### src/rtl/led_ctrl_pkg.sv
// Shared LED mode codes, lamp-test state encodings and the per-LED
// priority helper for the baseboard LED controller.
package led_ctrl_pkg;

  typedef enum logic [3:0] {
    LED_OFF        = 4'h0,
    LED_ON         = 4'h1,
    BLK_1HZ        = 4'h2,
    BLK_2HZ        = 4'h3,
    BLK_4HZ        = 4'h4,
    BLK_4HZ_500MS  = 4'h5,
    BLK_4HZ_3500MS = 4'h6,
    BLK_07S        = 4'h7
  } led_mode_e;

  typedef enum logic [1:0] {
    LT_IDLE  = 2'd0,
    LT_WALK  = 2'd1,
    LT_ALLON = 2'd2
  } lt_state_e;

  localparam int NUM_LEDS = 16;
  localparam int NUM_REGS = 8;
  localparam int PH_LAST  = 159;
  localparam int C07_LAST = 27;

  localparam logic [7:0] SH_RESET = {LED_OFF, LED_OFF};

  // Lamp test beats fault, fault beats the host-written shadow nibble.
  function automatic logic [3:0] merge_nibble(input logic       lamp_active,
                                              input logic       lamp_on,
                                              input logic       fault,
                                              input logic [3:0] shadow);
    if (lamp_active) return lamp_on ? LED_ON : LED_OFF;
    if (fault)       return BLK_4HZ;
    return shadow;
  endfunction

endpackage

### src/rtl/led_ctrl_if.sv
// Host register bus of the LED controller: write strobe, address, data
// and the registered shadow read-back.
interface led_ctrl_if;

  logic       HOST_WR;
  logic [2:0] HOST_ADDR;
  logic [7:0] HOST_WDATA;
  logic [7:0] HOST_RDATA;

  modport master (output HOST_WR, HOST_ADDR, HOST_WDATA, input HOST_RDATA);
  modport slave  (input HOST_WR, HOST_ADDR, HOST_WDATA, output HOST_RDATA);

endinterface

### src/rtl/led_timebase.sv
// Base tick, 4 s phase frame and the six registered blink phase clocks.
module led_timebase
  import led_ctrl_pkg::*;
#(
  parameter int TICK_CYCLES = 625_000
) (
  input  logic SYSCLK,
  input  logic RESET,
  output logic tick,
  output logic clk_1hz,
  output logic clk_2hz,
  output logic clk_4hz,
  output logic clk_4hz_500ms,
  output logic clk_4hz_3500ms,
  output logic clk_07s
);

  localparam int TW = (TICK_CYCLES > 1) ? $clog2(TICK_CYCLES) : 1;

  logic [TW-1:0] tcnt_q, tcnt_d;
  logic [7:0]    ph_q, ph_d;
  logic [4:0]    c07_q, c07_d;
  logic [5:0]    phase_q, phase_d;
  logic [7:0]    mod10, mod20, mod40;
  logic          burst_4hz;

  assign tick = (tcnt_q == TW'(TICK_CYCLES - 1));

  // Phase clocks are derived from the post-tick phase so they move together with ph.
  always_comb begin
    tcnt_d    = tick ? '0 : tcnt_q + TW'(1);
    ph_d      = ph_q;
    c07_d     = c07_q;
    phase_d   = phase_q;
    mod10     = '0;
    mod20     = '0;
    mod40     = '0;
    burst_4hz = 1'b0;
    if (tick) begin
      ph_d      = (ph_q == 8'(PH_LAST)) ? '0 : ph_q + 8'd1;
      c07_d     = (c07_q == 5'(C07_LAST)) ? '0 : c07_q + 5'd1;
      mod10     = ph_d % 8'd10;
      mod20     = ph_d % 8'd20;
      mod40     = ph_d % 8'd40;
      burst_4hz = (mod10 < 8'd5);
      phase_d   = {mod40 < 8'd20,
                   mod20 < 8'd10,
                   burst_4hz,
                   burst_4hz & (mod40 < 8'd20),
                   burst_4hz & (ph_d < 8'd20),
                   (c07_q == 5'(C07_LAST)) ? ~phase_q[0] : phase_q[0]};
    end
  end

  always_ff @(posedge SYSCLK or posedge RESET) begin
    if (RESET) begin
      tcnt_q  <= '0;
      ph_q    <= '0;
      c07_q   <= '0;
      phase_q <= '0;
    end else begin
      tcnt_q  <= tcnt_d;
      ph_q    <= ph_d;
      c07_q   <= c07_d;
      phase_q <= phase_d;
    end
  end

  assign {clk_1hz, clk_2hz, clk_4hz, clk_4hz_500ms, clk_4hz_3500ms, clk_07s} = phase_q;

endmodule

### src/rtl/led_ctrl.sv
// LED controller top: host shadow registers, fault/lamp-test priority merge
// and the lamp-test sequencer, driving the LED multiplexer directly.
module led_ctrl
  import led_ctrl_pkg::*;
#(
  parameter int TICK_CYCLES = 625_000,
  parameter int STEP_TICKS  = 8,
  parameter int HOLD_TICKS  = 40
) (
  input  logic         SYSCLK,
  input  logic         RESET,
  led_ctrl_if.slave    host,
  input  logic [15:0]  FAULT,
  input  logic         LAMP_TEST,
  output logic         LAMP_BUSY,
  output logic [7:0]   LED_REG0,
  output logic [7:0]   LED_REG1,
  output logic [7:0]   LED_REG2,
  output logic [7:0]   LED_REG3,
  output logic [7:0]   LED_REG4,
  output logic [7:0]   LED_REG5,
  output logic [7:0]   LED_REG6,
  output logic [7:0]   LED_REG7,
  output logic         CLK_1HZ,
  output logic         CLK_2HZ,
  output logic         CLK_4HZ,
  output logic         CLK_4HZ_500MS,
  output logic         CLK_4HZ_3500MS,
  output logic         CLK_07S
);

  localparam int MAXT = (HOLD_TICKS > STEP_TICKS) ? HOLD_TICKS : STEP_TICKS;
  localparam int SW   = (MAXT > 1) ? $clog2(MAXT) : 1;

  logic            tick;
  logic [7:0]      sh_q [NUM_REGS];
  logic [7:0]      sh_d [NUM_REGS];
  logic [63:0]     sh_flat;
  logic [7:0]      rdata_q, rdata_d;
  logic            lt_prev_q, lt_prev_d, lt_rise_q, lt_rise_d;
  lt_state_e       state_q, state_d;
  logic [3:0]      idx_q, idx_d;
  logic [SW-1:0]   step_q, step_d;
  logic            busy_q, busy_d;
  logic [63:0]     led_q, led_d;

  led_timebase #(.TICK_CYCLES(TICK_CYCLES)) u_timebase (
    .SYSCLK        (SYSCLK),
    .RESET         (RESET),
    .tick          (tick),
    .clk_1hz       (CLK_1HZ),
    .clk_2hz       (CLK_2HZ),
    .clk_4hz       (CLK_4HZ),
    .clk_4hz_500ms (CLK_4HZ_500MS),
    .clk_4hz_3500ms(CLK_4HZ_3500MS),
    .clk_07s       (CLK_07S)
  );

  always_comb begin
    sh_d = sh_q;
    if (host.HOST_WR) sh_d[host.HOST_ADDR] = host.HOST_WDATA;
    rdata_d   = sh_q[host.HOST_ADDR];
    lt_prev_d = LAMP_TEST;
    lt_rise_d = LAMP_TEST & ~lt_prev_q;
  end

  // Edges arriving while busy are dropped; step counting only advances on ticks.
  always_comb begin
    state_d = state_q;
    idx_d   = idx_q;
    step_d  = step_q;
    unique case (state_q)
      LT_IDLE: begin
        if (lt_rise_q) begin
          state_d = LT_WALK;
          idx_d   = '0;
          step_d  = '0;
        end
      end
      LT_WALK: begin
        if (tick) begin
          if (step_q == SW'(STEP_TICKS - 1)) begin
            step_d = '0;
            if (idx_q == 4'd15) state_d = LT_ALLON;
            else                idx_d   = idx_q + 4'd1;
          end else begin
            step_d = step_q + SW'(1);
          end
        end
      end
      LT_ALLON: begin
        if (tick) begin
          if (step_q == SW'(HOLD_TICKS - 1)) begin
            state_d = LT_IDLE;
            step_d  = '0;
          end else begin
            step_d = step_q + SW'(1);
          end
        end
      end
      default: state_d = LT_IDLE;
    endcase
    busy_d = (state_d != LT_IDLE);
  end

  // The merge looks at the next lamp state so the pattern lands with LAMP_BUSY.
  always_comb begin
    sh_flat = '0;
    led_d   = '0;
    for (int r = 0; r < NUM_REGS; r++) sh_flat[r*8 +: 8] = sh_q[r];
    for (int i = 0; i < NUM_LEDS; i++) begin
      led_d[i*4 +: 4] = merge_nibble(state_d != LT_IDLE,
                                     (state_d == LT_ALLON) || (idx_d == 4'(i)),
                                     FAULT[i], sh_flat[i*4 +: 4]);
    end
  end

  always_ff @(posedge SYSCLK or posedge RESET) begin
    if (RESET) begin
      sh_q      <= '{default: SH_RESET};
      rdata_q   <= '0;
      lt_prev_q <= 1'b0;
      lt_rise_q <= 1'b0;
      state_q   <= LT_IDLE;
      idx_q     <= '0;
      step_q    <= '0;
      busy_q    <= 1'b0;
      led_q     <= {NUM_REGS{SH_RESET}};
    end else begin
      sh_q      <= sh_d;
      rdata_q   <= rdata_d;
      lt_prev_q <= lt_prev_d;
      lt_rise_q <= lt_rise_d;
      state_q   <= state_d;
      idx_q     <= idx_d;
      step_q    <= step_d;
      busy_q    <= busy_d;
      led_q     <= led_d;
    end
  end

  assign host.HOST_RDATA = rdata_q;
  assign LAMP_BUSY       = busy_q;
  assign LED_REG0        = led_q[ 7: 0];
  assign LED_REG1        = led_q[15: 8];
  assign LED_REG2        = led_q[23:16];
  assign LED_REG3        = led_q[31:24];
  assign LED_REG4        = led_q[39:32];
  assign LED_REG5        = led_q[47:40];
  assign LED_REG6        = led_q[55:48];
  assign LED_REG7        = led_q[63:56];

endmodule

### src/flat_wrapper.sv
// flat-port wrapper written by rule: the top's interface ports become plain ports
module led_ctrl_flat import led_ctrl_pkg::*;
#(
  parameter int TICK_CYCLES = 625_000,
  parameter int STEP_TICKS  = 8,
  parameter int HOLD_TICKS  = 40
)
  (SYSCLK, RESET, FAULT, LAMP_TEST, LAMP_BUSY, LED_REG0, LED_REG1, LED_REG2, LED_REG3, LED_REG4, LED_REG5, LED_REG6, LED_REG7, CLK_1HZ, CLK_2HZ, CLK_4HZ, CLK_4HZ_500MS, CLK_4HZ_3500MS, CLK_07S, host_HOST_WR, host_HOST_ADDR, host_HOST_WDATA, host_HOST_RDATA);
  led_ctrl_if host_i ();
  input  logic SYSCLK;
  input  logic RESET;
  input  logic [15:0] FAULT;
  input  logic LAMP_TEST;
  output logic LAMP_BUSY;
  output logic [7:0] LED_REG0;
  output logic [7:0] LED_REG1;
  output logic [7:0] LED_REG2;
  output logic [7:0] LED_REG3;
  output logic [7:0] LED_REG4;
  output logic [7:0] LED_REG5;
  output logic [7:0] LED_REG6;
  output logic [7:0] LED_REG7;
  output logic CLK_1HZ;
  output logic CLK_2HZ;
  output logic CLK_4HZ;
  output logic CLK_4HZ_500MS;
  output logic CLK_4HZ_3500MS;
  output logic CLK_07S;
  input wire logic [$bits(host_i.HOST_WR)-1:0] host_HOST_WR;
  input wire logic [$bits(host_i.HOST_ADDR)-1:0] host_HOST_ADDR;
  input wire logic [$bits(host_i.HOST_WDATA)-1:0] host_HOST_WDATA;
  output wire logic [$bits(host_i.HOST_RDATA)-1:0] host_HOST_RDATA;
  assign host_i.HOST_WR = host_HOST_WR;
  assign host_i.HOST_ADDR = host_HOST_ADDR;
  assign host_i.HOST_WDATA = host_HOST_WDATA;
  assign host_HOST_RDATA = host_i.HOST_RDATA;
  led_ctrl #(.TICK_CYCLES(TICK_CYCLES), .STEP_TICKS(STEP_TICKS), .HOLD_TICKS(HOLD_TICKS)) u_core (.SYSCLK(SYSCLK), .RESET(RESET), .host(host_i), .FAULT(FAULT), .LAMP_TEST(LAMP_TEST), .LAMP_BUSY(LAMP_BUSY), .LED_REG0(LED_REG0), .LED_REG1(LED_REG1), .LED_REG2(LED_REG2), .LED_REG3(LED_REG3), .LED_REG4(LED_REG4), .LED_REG5(LED_REG5), .LED_REG6(LED_REG6), .LED_REG7(LED_REG7), .CLK_1HZ(CLK_1HZ), .CLK_2HZ(CLK_2HZ), .CLK_4HZ(CLK_4HZ), .CLK_4HZ_500MS(CLK_4HZ_500MS), .CLK_4HZ_3500MS(CLK_4HZ_3500MS), .CLK_07S(CLK_07S));
endmodule
### config.mk
export PLATFORM = asap7
export DESIGN_NAME = led_ctrl_flat
export DESIGN_NICKNAME = d
export VERILOG_FILES = /design/src/rtl/led_ctrl_pkg.sv /design/src/rtl/led_ctrl_if.sv /design/src/rtl/led_timebase.sv /design/src/rtl/led_ctrl.sv /design/src/flat_wrapper.sv
export SDC_FILE = /design/constraint.sdc
export NUM_CORES = 1
export LEC_CHECK = 0
export BUFFER_PORTS_ARGS = -buffer_cell BUFx2_ASAP7_75t_R
export CAP_MARGIN = 20
export CORE_ASPECT_RATIO = 0.75
export CORE_UTILIZATION = 60
export CORNER = TC
export DETAILED_ROUTE_END_ITERATION = 10
export MAX_ROUTING_LAYER = M5
export PLACE_DENSITY = 0.82
export SLEW_MARGIN = 10
export SYNTH_ARGS = -nofsm -noshare
export SYNTH_HDL_FRONTEND = slang
export SYNTH_SLANG_ARGS = --single-unit
### constraint.sdc
# times in ps, capacitances in fF
create_clock -name SYSCLK -period 680 [get_ports SYSCLK]
set_input_delay 136 -clock SYSCLK [delete_from_list [all_inputs] [get_ports SYSCLK]]
set_output_delay 136 -clock SYSCLK [all_outputs]
set_load 1 [all_outputs]
Word-level counts from Yosys, hierarchy flattened --
Cells that the tools add are included.
Operators by class: add/subtract/negate cells 5, multiply operators 0, divide/modulo/power cells 3, magnitude comparators 6, equal/unequal tests 27, shift-type cells 0, mux-type cells 140, bitwise operators 6, reductions and logical operators 23
Operator list (number):
- $mux 4 | 68
- $bwmux 64 | 1
- $mux 1 | 49
- $eq 4x4->1 const B | 9
- $mux 8 | 4
- $mux 6 | 5
- $bmux 8 s3 | 1
- $demux 8 s3 | 1
- $add 20x1->20 const B | 1
- $eq 20x20->1 const B | 1
- $mux 20 | 1
- $pmux 6 s3 | 1
- $eq 4x3->1 const B | 4
- $logic_or 1x1->1 | 16
- $lt 8x5->1 const B | 2
- $mux 2 | 6
- $add 8x1->8 const B | 1
- $eq 4x2->1 const B | 2
- $eq 8x8->1 const B | 1
- $lt 8x3->1 const B | 1
- $lt 8x4->1 const B | 1
- $mod 8x4->8 const B | 1
- $mod 8x5->8 const B | 1
- $mod 8x6->8 const B | 1
- other kinds (26) | 31
Storage, ports and cells: bits in registers 190, bits in latches 0, memory bits (writable) 0, ROM bits 0, input port bits 31, output and inout bits 79, logic and storage cells 231, memories 0

Longest topological paths before layout --
Gate-level depths: netlist of run 1.
depth after elaboration 12, gate-level depth with buffers 12, mapped depth without buffers 10

Hierarchy --
Synthesis of run 1 repeated with hierarchy kept, for this count alone.
Unflattened totals: cells, all modules 999, area, all modules 146.675 um^2
Modules (own cells, without submodules):
- led_ctrl | instances 1, cells an instance 692, area an instance 105.136 um^2, seq. area each 57.241 um^2
- led_timebase | instances 1, cells an instance 307, area an instance 41.538 um^2, seq. area each 14.784 um^2

Worst setup path after synthesis of run 1 --
No wires, ideal clock.
path kind register to register, start register u_core.u_timebase.tcnt_q[0], end register u_core.u_timebase.tcnt_q[19], setup time 18.8 ps, arrival time 430.0 ps, data required time 661.2 ps, slack 231.3 ps, stages on the path, launching flop included 10, buffers on the path 0, period minus slack after synthesis 448.7 ps, cells stage by stage DFFASRHQNx1 OR5x1 OR4x1 OR4x1 OR3x1 OR3x1 OR3x1 OR3x1 XNOR2x1 AND2x2
On the way: cells in the longest elaborated chain, start to end 2, elaborated cells between the ends (all ways) 3, classes of those cells add/sub (1); eq/ne (1); mux (1)
Ends and longest elaborated chain:
- start: declaration | RTL line led_timebase.sv:20 | logic [TW-1:0] tcnt_q, tcnt_d;
- start signal: assignment | RTL line led_timebase.sv:62 | tcnt_q <= tcnt_d;
- $add 20x1->20 or $eq 20x20->1 (tied branches) | RTL line led_timebase.sv:31, led_timebase.sv:27
- $mux 20 * | RTL line led_timebase.sv:31 | tcnt_d = tick ? '0 : tcnt_q + TW'(1);
- net u_core.u_timebase.tcnt_d[19] | RTL line led_timebase.sv:20
The timed path passes the listed nets; every way through them passes the cells marked *. A chain may end at the register's enable or synchronous reset.

Final worst setup path of run 1 --
start register u_core.u_timebase.tcnt_q[0], end register u_core.led_q[37]
On the way: cells in the longest elaborated chain, start to end 6, elaborated cells between the ends (all ways) 7, classes of those cells eq/ne (1); mux (5); reduce/logical (1)
Ends and longest elaborated chain:
- $eq 20x20->1 * | RTL line led_timebase.sv:27 | assign tick = (tcnt_q == TW'(TICK_CYCLES - 1));
- $mux 2 (on tied branches) | RTL line led_ctrl.sv:92, led_ctrl.sv:81
- $pmux 2 s3 * | RTL line led_ctrl.sv:72 | unique case (state_q)
- $reduce_bool 2->1 * | RTL line led_ctrl.sv:112 | led_d[i*4 +: 4] = merge_nibble(state_d != LT_IDLE,
- $mux 1 * | RTL line led_ctrl_pkg.sv:34 | if (lamp_active) return lamp_on ? LED_ON : LED_OFF;
- $mux 4 * | RTL line led_ctrl_pkg.sv:35 | if (fault) return BLK_4HZ;
- net u_core.led_d[37] | RTL line led_ctrl.sv:45 | logic [63:0] led_q, led_d;
- end signal: assignment | RTL line led_ctrl.sv:128 | led_q <= {NUM_REGS{SH_RESET}};
- end signal: assignment | RTL line led_ctrl.sv:138 | led_q <= led_d;
- end: declaration | RTL line led_ctrl.sv:45
Marks and branches as above.

==> summary.md, run 1 <==
| Metric | Value |
|---|---|
| Hold EP | u_core.lt_prev_q |
| Max-cap viol count | 0 |
| Post-CTS Setup Inserts | 0 |
| Final Skew | 5.62 ps |
| Die W | 19.6 µm |
| Reg2Reg Setup Slack | 124 ps |
| CTS Sinks | 190 |
| CTS tree | done |
| TritonCTS Buffers | 17 |
| # fillers | 1,166 |
| Initial Util | 61.4% |
| Global-route wire length before repair | 4.40 mm |
| Fin nets | 1,288 |
| Distinct cells, synth | 32 |
| Sequential share of the synthesized area | 51.5% |
| Compound-Gate Fraction of Synth Area | 18.6% |
| Status | completed |
| F_max | 1800 MHz |
| Critical Setup Path Class | flop to flop |
| Final Hold Vio Count | 0 |
| Pin count of the biggest net entering global routing | 103 |
| Setup TNS | 0 ps |
| Critical path fanouts, max | 33 |
| Sequential Power Share | 43.2% |
| Placed Cells | 1,333 |
| Pre-CTS WS | 142 ps |
| Clock buffer depth | 2 |
| Core area | 227 µm² |
| Post-Synthesis Cells | 983 |
| Placer Congestion | 0.645 |
| Crit path required time | 746 ps |
| Final WL | 2.87 mm |
| GRT Total Usage | 15.2% |
| M3 WL | 1.32 mm |
| Slew Limit Fails | 0 |
| Wire length on M4 | 461 µm |
| Antenna viol nets, final | 0 |
| Pwr/cell area | 4050 nW/µm² |
| CTS root buffer | BUFx4 |
| PnR worst setup slack | 124 ps |
| Ant diodes | 0 |
| Switching pwr | 191 µW |
| Adder-cell share of the synthesized area | 0.188% |
| Drt initial violations | 464 |
| Share of cells above drive strength 1 | 26.1% |
| Mapped Avg Cell Area | 0.142 µm² |
| Chip Height | 15.2 µm |
| Die ar. | 299 µm² |
| Post-CTS Resized | 0 |
| First-pass detailed-route iteration total | 4 |
| Vias/cell | 7.28 |
| R2r worst-path depth | 9 |
| Logic pwr share | 16.8% |
| Non-filler instance count after layout | 1,365 |
| DR top layer | M5 |
| I/O Pins | 110 |
| Synthesized flop and latch total | 190 |
| Switching share of power | 29.3% |
| Internal power | 462 µW |
| Clock share of power | 40.0% |
| Critical path arrival | 623 ps |
| Ys Warns | 1 |
| Site Rows | 48 |
| P_leak | 118 nW |
| Depth of the CTS H-tree | 4 |
| Wire length on M2 | 1.01 mm |
| Clock transition at the registers of the reported paths | 16 ps |
| Least-Margin Pin Slew | 251 ps |
| Post-DP HPWL | 2.03 mm |
| Crit. End Element | flop |
| Final min period | 556 ps |
| Critical path launch point type | flop |
| R2R Path End | u_core.led_q[37] |
| Routed WL per cell | 2.10 µm |
| RSZ-0062 raised after global routing | false |
| HP Class | input port to flop |
| Post-Syn Area | 140 µm² |
| Hold-fix buffer count after cts | 0 |
| P&R area growth vs syn | 15.4% |
| Port Buf Inserts | 109 |
| Min-delay src | LAMP_TEST |
| Hold Crit Depth | 1 |
| Largest family of logic cells by synthesized area | simple AND/OR/NAND/NOR gates |
| R2r startpoint | u_core.u_timebase.tcnt_q[0] |
| Max-slew headroom | 21.7% |
| XOR/XNOR Fraction of Synth Area | 2.42% |
| Post-synthesis simple-gate area fraction | 18.9% |
| Clock Latency Late Sink | 87 ps |
| Final setup fails | 0 |
| Fin crit share | 81.8% |
| Vias in the first global route | 8,534 |
| Vias | 9,937 |
| GRT overflow | 0 |
| Remaining DRCs | 0 |
| Peak supply drop | 2.13 mV |
==> registers in the layout, indices dropped and copies added, names as in the netlist <==
| register | cells |
|---|---|
| u_core.led_q | 64 |
| u_core.sh_flat | 64 |
| u_core.u_timebase.tcnt_q | 20 |
| u_core.host.HOST_RDATA | 8 |
| u_core.u_timebase.ph_q | 8 |
| u_core.step_q | 6 |
| u_core.u_timebase.phase_q | 6 |
| u_core.u_timebase.c07_q | 5 |
| u_core.idx_q | 4 |
| u_core.state_q | 2 |
| u_core.LAMP_BUSY | 1 |
| u_core.lt_prev_q | 1 |
| u_core.lt_rise_q | 1 |
==> metrics by stage <==
step	hold slack [ps]	util [%]	instance area (µm²)	total power, mW
4_1_cts	50.9	70.7	161	0.650
6_report	51.4	70.9	161	0.653
2_1_floorplan	57.0	-	148	0.375
3_5_place_dp	60.4	68.5	156	0.395
3_3_place_gp	58.8	68.5	156	0.393
5_1_grt	46.0	70.9	161	0.669
==> worst max-delay path, cell delays in order, from the launching register on <==
cell	delay (ps)
DFFASRHQNx1	82
NOR3x1	29
AND4x1	41
NAND3x1	49
OR5x1	65
NAND2x1	57
AND3x1	44
INVx1	90
OR3x1	51
INVx1	10
==> layer usage <==
metal	global-route usage, %	up-vias
M1	-	3598
M2	30.5	5408
M3	21.3	846
M4	3.46	85
M5	2.36	0
M6	-	0
M7	-	-
==> logic make-up (layout without fill, tap and decap cells) <==
family,Yosys count,in the layout
compound gates,244,244
buf+inv,234,331
other cells,1,190
fa+ha+maj,2,2
simple gates,291,291
xor+xnor,21,21
flops,190,190
==> cell type report <==
type	instances	area (µm²)	share of cell area [%]
Sequential cell	190	72.0	44.6
Multi-Input combinational cell	558	56.1	34.8
Clock inverter	3	0.248	0.154
Inverter	187	8.22	5.10
Tie cell	190	8.31	5.15
Tap cell	96	2.80	1.74
Clock buffer	28	4.94	3.06
Timing Repair Buffer	113	8.70	5.40
==> placed cells by master (no fill, tap or decap), types with 17 or more instances in the layout <==
cell	count
OA21x2	94
AND2x2	20
BUFx2	113
NOR2x1	36
INVx1	186
OA211x2	38
AO21x1	67
TIEHIx1	190
OR3x1	57
BUFx10	18
AND3x1	28
AO221x1	19
NAND2x1	94
DFFASRHQNx1	190
OR4x1	17
==> worst max path at each step <==
stage                                      startpoint  slack, ps               end
final                     u_core.u_timebase.tcnt_q[0]        124  u_core.led_q[37]
after global routing      u_core.u_timebase.tcnt_q[0]        110  u_core.led_q[35]
after CTS                 u_core.u_timebase.tcnt_q[0]        138  u_core.led_q[43]
after detailed placement  u_core.u_timebase.tcnt_q[0]        142  u_core.led_q[41]
after global placement    u_core.u_timebase.tcnt_q[0]        152  u_core.led_q[37]
after floorplan                                 RESET         24  u_core.LAMP_BUSY
==> cells in the mapped netlist, drive strengths merged <==
| cell type | n | area (µm²) |
|---|---|---|
| AO221 | 19 | 2.77 |
| NAND2 | 94 | 8.22 |
| NOR2 | 36 | 3.15 |
| AND3 | 28 | 2.45 |
| AOI22 | 2 | 0.292 |
| NAND3 | 1 | 0.160 |
| AO21 | 67 | 5.86 |
| OAI21 | 11 | 1.28 |
| OA21 | 94 | 9.59 |
| OR5 | 3 | 0.350 |
| OR2 | 12 | 1.05 |
| OR4 | 17 | 1.74 |
| AOI221 | 1 | 0.204 |
| XNOR2 | 11 | 1.78 |
| AND4 | 14 | 1.43 |
| AO32 | 4 | 0.467 |
| INV | 187 | 8.18 |
| XOR2 | 10 | 1.60 |
| BUF | 47 | 3.43 |
| AND2 | 20 | 1.75 |
| OAI22 | 1 | 0.146 |
| NOR3 | 3 | 0.481 |
| AOI21 | 3 | 0.350 |
| OR3 | 57 | 4.99 |
| AO22 | 3 | 0.394 |
| TIEHI | 1 | 0.0437 |
| AOI211 | 1 | 0.175 |
| AND5 | 6 | 0.700 |
| OA211 | 38 | 4.43 |
| MAJ | 2 | 0.262 |
| DFFASRHQN | 190 | 72.0 |
==> power by group through the flow <==
| stage | logic [mW] | registers, mW | clock network [mW] |
|---|---|---|---|
| after floorplan | 0.0889 | 0.286 | 0 |
| after global placement | 0.106 | 0.287 | 0 |
| after detailed placement | 0.107 | 0.288 | 0 |
| after CTS | 0.108 | 0.282 | 0.261 |
| after global routing | 0.115 | 0.283 | 0.271 |
| final | 0.110 | 0.282 | 0.261 |
No activity file was read; power rests on OpenSTA's default activity.
==> inputs of run 2 (changes only) <==
==> constraint.sdc (replaced) <==
# times in ps, capacitances in fF
create_clock -name SYSCLK -period 530 [get_ports SYSCLK]
set_input_delay 106 -clock SYSCLK [delete_from_list [all_inputs] [get_ports SYSCLK]]
set_output_delay 106 -clock SYSCLK [all_outputs]
set_load 1 [all_outputs]
==> run 2 against run 1 <==
  * Worst setup slack lost 67 ps
  * Sequential share of layout area down 0.23 points
  * Total power up 31%
  * Critical endpoint is now u_core.u_timebase.tcnt_q[19]
  * Maximum frequency grew 17%
  * Largest cell class unchanged
==> summary.md, run 2 (synthesized netlist as in run 1, its figures left out) <==
| Metric | Value |
|---|---|
| Status | completed |
| CTS Sinks | 190 |
| P&R area growth vs syn | 16.0% |
| Depth of the CTS H-tree | 4 |
| Pin count of the biggest net entering global routing | 88 |
| Final min period | 474 ps |
| HP Class | input port to flop |
| Clock buffer depth | 2 |
| P_leak | 119 nW |
| Setup TNS | 0 ps |
| Site Rows | 48 |
| R2R Path End | u_core.u_timebase.tcnt_q[19] |
| GRT overflow | 0 |
| Pwr/cell area | 5270 nW/µm² |
| Vias/cell | 7.22 |
| Hold-fix buffer count after cts | 0 |
| Least-Margin Pin Slew | 236 ps |
| Most frequent cells in the layout | DFFASRHQNx1, TIEHIx1, INVx1, BUFx2 |
| Chip Height | 15.2 µm |
| Clock Latency Late Sink | 91 ps |
| Initial Util | 61.4% |
| Worst hold slack | 21.4 ps |
| First-pass detailed-route iteration total | 5 |
| CTS tree | done |
| Max-cap viol count | 0 |
| CTS root buffer | BUFx4 |
| Reg2Reg Setup Slack | 56 ps |
| Final setup fails | 0 |
| Vias | 9,933 |
| Fin util | 71.3% |
| # fillers | 1,157 |
| Hold EP | u_core.lt_prev_q |
| Crit path buf inv count | 0 |
| Clock transition at the registers of the reported paths | 17 ps |
| Dpl cell area | 157 µm² |
| Post-CTS Resized | 0 |
| Cell mode on critical path | OR3x1 |
| Post-DP HPWL | 2.10 mm |
| Crit-path cells | OR5x1 -> OR4x1 -> OR4x1 -> OR3x1 -> OR3x1 -> OR3x1 -> OR3x1 -> XNOR2x1 -> AND2x2 |
| Crit. End Element | flop |
| Die W | 19.6 µm |
| I/O Pins | 110 |
| RSZ-0062 raised after global routing | false |
| GRT Total Usage | 15.6% |
| Critical path fanouts, max | 6 |
| TritonCTS Buffers | 17 |
| Max incr delay on CP | 81 ps |
| Ant diodes | 0 |
| Post-CTS Setup Inserts | 0 |
| Slowest-stage cell, CP | DFFASRHQNx1 |
| Global-route wire length before repair | 4.49 mm |
| Fin nets | 1,297 |
| Final Hold Vio Count | 0 |
| Crit path required time | 597 ps |
| Fin crit share | 89.4% |
| Peak supply drop | 2.25 mV |
| Hold Crit Depth | 1 |
| Final WL | 2.89 mm |
| Critical path arrival | 541 ps |
| R2r startpoint | u_core.u_timebase.tcnt_q[0] |
| Port Buf Inserts | 109 |
| Critical path launch point type | flop |
| R2r worst-path depth | 9 |
| F_max | 2110 MHz |
| Antenna viol nets, final | 0 |
| Min-delay src | LAMP_TEST |
| Critical Setup Path Class | flop to flop |
| Share of cells above drive strength 1 | 26.7% |
| Routed WL per cell | 2.10 µm |
| Core area | 227 µm² |
| Drt initial violations | 396 |
| Placer Congestion | 0.655 |
| Max-slew headroom | 26.3% |
| Final Skew | 8.91 ps |
| Die ar. | 299 µm² |
| Vias in the first global route | 8,625 |
| Slew Limit Fails | 0 |
| Remaining DRCs | 0 |
| Reg area | 72.0 µm² |
| Cell area after layout | 162 µm² |
| Family with the most delay on the worst path | simple AND/OR/NAND/NOR gates |
| Area occupied by multi-input gates | 56.1 µm² |
==> run 2: cell type report <==
| type | instances | share of cell area (%) |
|---|---|---|
| Tie cell | 190 | 5.12 |
| Inverter | 187 | 5.08 |
| Sequential cell | 190 | 44.4 |
| Clock buffer | 27 | 3.12 |
| Multi-Input combinational cell | 558 | 34.6 |
| Tap cell | 96 | 1.73 |
| Timing Repair Buffer | 122 | 5.67 |
| Clock inverter | 5 | 0.288 |
==> run 2: worst max path at each step <==
| stage | start | endpoint | slack (ps) | depth (start not counted) |
|---|---|---|---|---|
| after floorplan | u_core.u_timebase.tcnt_q[0] | u_core.u_timebase.tcnt_q[19] | 81 | 9 |
| after global placement | u_core.u_timebase.tcnt_q[0] | u_core.u_timebase.tcnt_q[19] | 69 | 9 |
| after detailed placement | u_core.u_timebase.tcnt_q[0] | u_core.u_timebase.tcnt_q[19] | 65 | 9 |
| after CTS | u_core.u_timebase.tcnt_q[0] | u_core.u_timebase.tcnt_q[19] | 57 | 9 |
| after global routing | u_core.u_timebase.tcnt_q[0] | u_core.u_timebase.tcnt_q[19] | 47 | 9 |
| final | u_core.u_timebase.tcnt_q[0] | u_core.u_timebase.tcnt_q[19] | 56 | 9 |
==> run 2: worst register-to-register path, stage by stage, from the launching register on <==
cell and delay, ps:
DFFASRHQNx1 81, OR5x1 60, OR4x1 53, OR4x1 51
OR3x1 44, OR3x1 44, OR3x1 44, OR3x1 40
XNOR2x1 14, AND2x2 21
==> run 2: routing by layer <==
layer	wire, µm	share of wire, %	vias to the layer above	global-route usage [%]
M7	0	0	-	-
M6	0	0	0	-
M5	94	3.3	0	2.80
M4	473	16	98	4.53
M3	1280	44	850	20.9
M2	1040	36	5369	31.2
M1	-	-	3616	-
==> run 2: stage by stage <==
step / instances / worst slack [ps] / total power [mW]
after floorplan: 1172 / 81.3 / 0.480
after global placement: 1343 / 69.4 / 0.505
after detailed placement: 1343 / 65.3 / 0.507
after CTS: 1375 / 57.0 / 0.853
after global routing: 1375 / 46.8 / 0.876
final: 1375 / 56.4 / 0.854
==> run 2: power by group <==
part           internal (mW)  switching (mW)
clock network          0.199           0.153
logic                 0.0673          0.0733
registers              0.336          0.0264
total                  0.602           0.252
==> inputs of run 3 (changes only) <==
--- a/config.mk
+++ b/config.mk
@@ -8,11 +8,10 @@
 export BUFFER_PORTS_ARGS = -buffer_cell BUFx2_ASAP7_75t_R
 export CAP_MARGIN = 20
 export CORE_ASPECT_RATIO = 0.75
-export CORE_UTILIZATION = 60
+export CORE_UTILIZATION = 64
 export CORNER = TC
 export DETAILED_ROUTE_END_ITERATION = 10
-export MAX_ROUTING_LAYER = M5
-export PLACE_DENSITY = 0.82
+export PLACE_DENSITY = 0.87
 export SLEW_MARGIN = 10
 export SYNTH_ARGS = -nofsm -noshare
 export SYNTH_HDL_FRONTEND = slang
==> constraint.sdc (replaced) <==
# times in ps, capacitances in fF
create_clock -name SYSCLK -period 575 [get_ports SYSCLK]
set_input_delay 115 -clock SYSCLK [delete_from_list [all_inputs] [get_ports SYSCLK]]
set_output_delay 115 -clock SYSCLK [all_outputs]
set_load 1 [all_outputs]
==> run 3 against run 2 <==
  * Clock-buffer cell count is the same
  * Final cell count down 0.36%
  * Via count increased by 0.67%
  * Combinational power fell by 8%
  * Global-route usage decreased by 2.6 points
  * Critical path depth is 1 higher
  * Critical endpoint is now u_core.led_q[25]
  * Largest cell class unchanged
==> summary.md, run 3 (synthesized netlist as in run 1, its figures left out) <==
| Metric | Value |
|---|---|
| Placer Congestion | 0.602 |
| Slew Limit Fails | 0 |
| I/O Pins | 110 |
| Fin nets | 1,295 |
| Pin count of the biggest net entering global routing | 90 |
| Antenna viol nets, final | 0 |
| Final Hold Vio Count | 0 |
| Pwr/cell area | 4740 nW/µm² |
| R2r startpoint | u_core.u_timebase.tcnt_q[3] |
| Site Rows | 47 |
| Crit path buf inv count | 3 |
| Critical Setup Path Class | flop to flop |
| Crit-path cells | AND4x1 -> AND4x1 -> NAND3x1 -> OR5x1 -> NAND2x1 -> AND3x1 -> INVx1 -> BUFx3 -> OR3x1 -> INVx1 |
| Die ar. | 282 µm² |
| Share of cells above drive strength 1 | 26.5% |
| Critical path fanouts, max | 18 |
| Vias | 10,000 |
| CTS Sinks | 190 |
| Post-DP HPWL | 2.16 mm |
| Peak supply drop | 2.04 mV |
| M3 WL | 1.33 mm |
| Max-slew headroom | 36.6% |
| Cell area after layout | 161 µm² |
| Clock Latency Late Sink | 87 ps |
| Critical path arrival | 558 ps |
| Dpl cell area | 156 µm² |
| Remaining DRCs | 0 |
| P_leak | 118 nW |
| Clock transition at the registers of the reported paths | 18 ps |
| Depth of the CTS H-tree | 4 |
| Chip Height | 14.8 µm |
| Global-route wire length before repair | 4.58 mm |
| Die W | 19.1 µm |
| Reg2Reg Setup Slack | 83 ps |
| HP Class | input port to flop |
| Final Skew | 5.85 ps |
| # fillers | 1,059 |
| Clock buffer depth | 2 |
| GRT overflow | 0 |
| Final setup fails | 0 |
| Routed WL per cell | 2.15 µm |
| Wire length on M2 | 968 µm |
| Fin crit share | 85.5% |
| Ant diodes | 0 |
| R2r worst-path depth | 10 |
| TritonCTS Buffers | 17 |
| Max incr delay on CP | 75 ps |
| Hold Crit Depth | 1 |
| Drt initial violations | 467 |
| Hold EP | u_core.lt_prev_q |
| Vias/cell | 7.30 |
| Critical path launch point type | flop |
| P&R area growth vs syn | 15.5% |
| GRT Total Usage | 13.0% |
| Min-delay src | LAMP_TEST |
| Setup crit start | u_core.u_timebase.tcnt_q[3] |
| Crit. End Element | flop |
| Port Buf Inserts | 109 |
| Post-CTS Setup Inserts | 0 |
| Crit path required time | 641 ps |
| Final min period | 492 ps |
| Final WL | 2.94 mm |
| Hold-fix buffer count after cts | 0 |
| Initial Util | 64.7% |
| Vias in the first global route | 8,827 |
| Least-Margin Pin Slew | 203 ps |
| Setup TNS | 0 ps |
| RSZ-0062 raised after global routing | false |
| First-pass detailed-route iteration total | 4 |
| CTS tree | done |
| F_max | 2030 MHz |
| Max-cap viol count | 0 |
| Area occupied by multi-input gates | 56.1 µm² |
| Post-CTS Resized | 0 |
| Reg area | 72.0 µm² |
| R2R Path End | u_core.led_q[25] |
| Core area | 216 µm² |
| Slowest-stage cell, CP | DFFASRHQNx1 |
| Wire length on M4 | 554 µm |
| Family with the most delay on the worst path | simple AND/OR/NAND/NOR gates |
| Status | completed |
| Most frequent cells in the layout | DFFASRHQNx1, TIEHIx1, INVx1, BUFx2 |
| CTS root buffer | BUFx4 |
run 3: cell count changes in the layout (fill, tap and decap cells not counted), sizes merged:
cell | previous run | this run
INV | 192 | 191
BUF | 149 | 147
run 3: area by class of cell:
| class | instances | share of cell area [%] |
|---|---|---|
| inverters | 187 | 5.10 |
| clock inverters | 4 | 0.190 |
| well taps | 94 | 1.70 |
| tie cells | 190 | 5.15 |
| flip-flops and latches | 190 | 44.6 |
| repair buffers | 120 | 5.56 |
| clock buffers | 27 | 2.94 |
| multi-input cells | 558 | 34.7 |
run 3: worst max path at each step:
stage	to	slack, ps	depth (start not counted)
6_report	u_core.led_q[25]	83	10
5_1_grt	u_core.led_q[25]	67	10
4_1_cts	u_core.led_q[5]	85	10
3_5_place_dp	u_core.led_q[5]	92	10
3_3_place_gp	u_core.led_q[21]	101	10
2_1_floorplan	u_core.u_timebase.tcnt_q[19]	126	9
run 3: where the power goes:
| group | total (mW) | switching, mW | internal, mW |
|---|---|---|---|
| registers | 0.334 | 0.0241 | 0.310 |
| clock network | 0.302 | 0.134 | 0.167 |
| logic | 0.130 | 0.0679 | 0.0618 |
run 3: per-stage QoR:
stage	cells	util (%)	setup slack (ps)	total power, mW	hold slack, ps
2_1_floorplan	1172	-	126	0.442	57.0
3_3_place_gp	1339	72.4	101	0.465	59.0
3_5_place_dp	1339	72.4	91.7	0.467	60.7
4_1_cts	1370	74.8	85.1	0.764	28.7
5_1_grt	1370	74.8	66.5	0.786	25.6
6_report	1370	74.8	83.2	0.765	30.9
run 3: routing by layer:
metal  share of wire, %  vias up  global-route usage, %
M1                    -     3613                      -
M5                  2.7        2                   2.69
M4                   19       95                   4.66
M7                    0        -                      0
M3                   45      978                   23.6
M2                   33     5312                   33.2
M6                0.068        0                      0
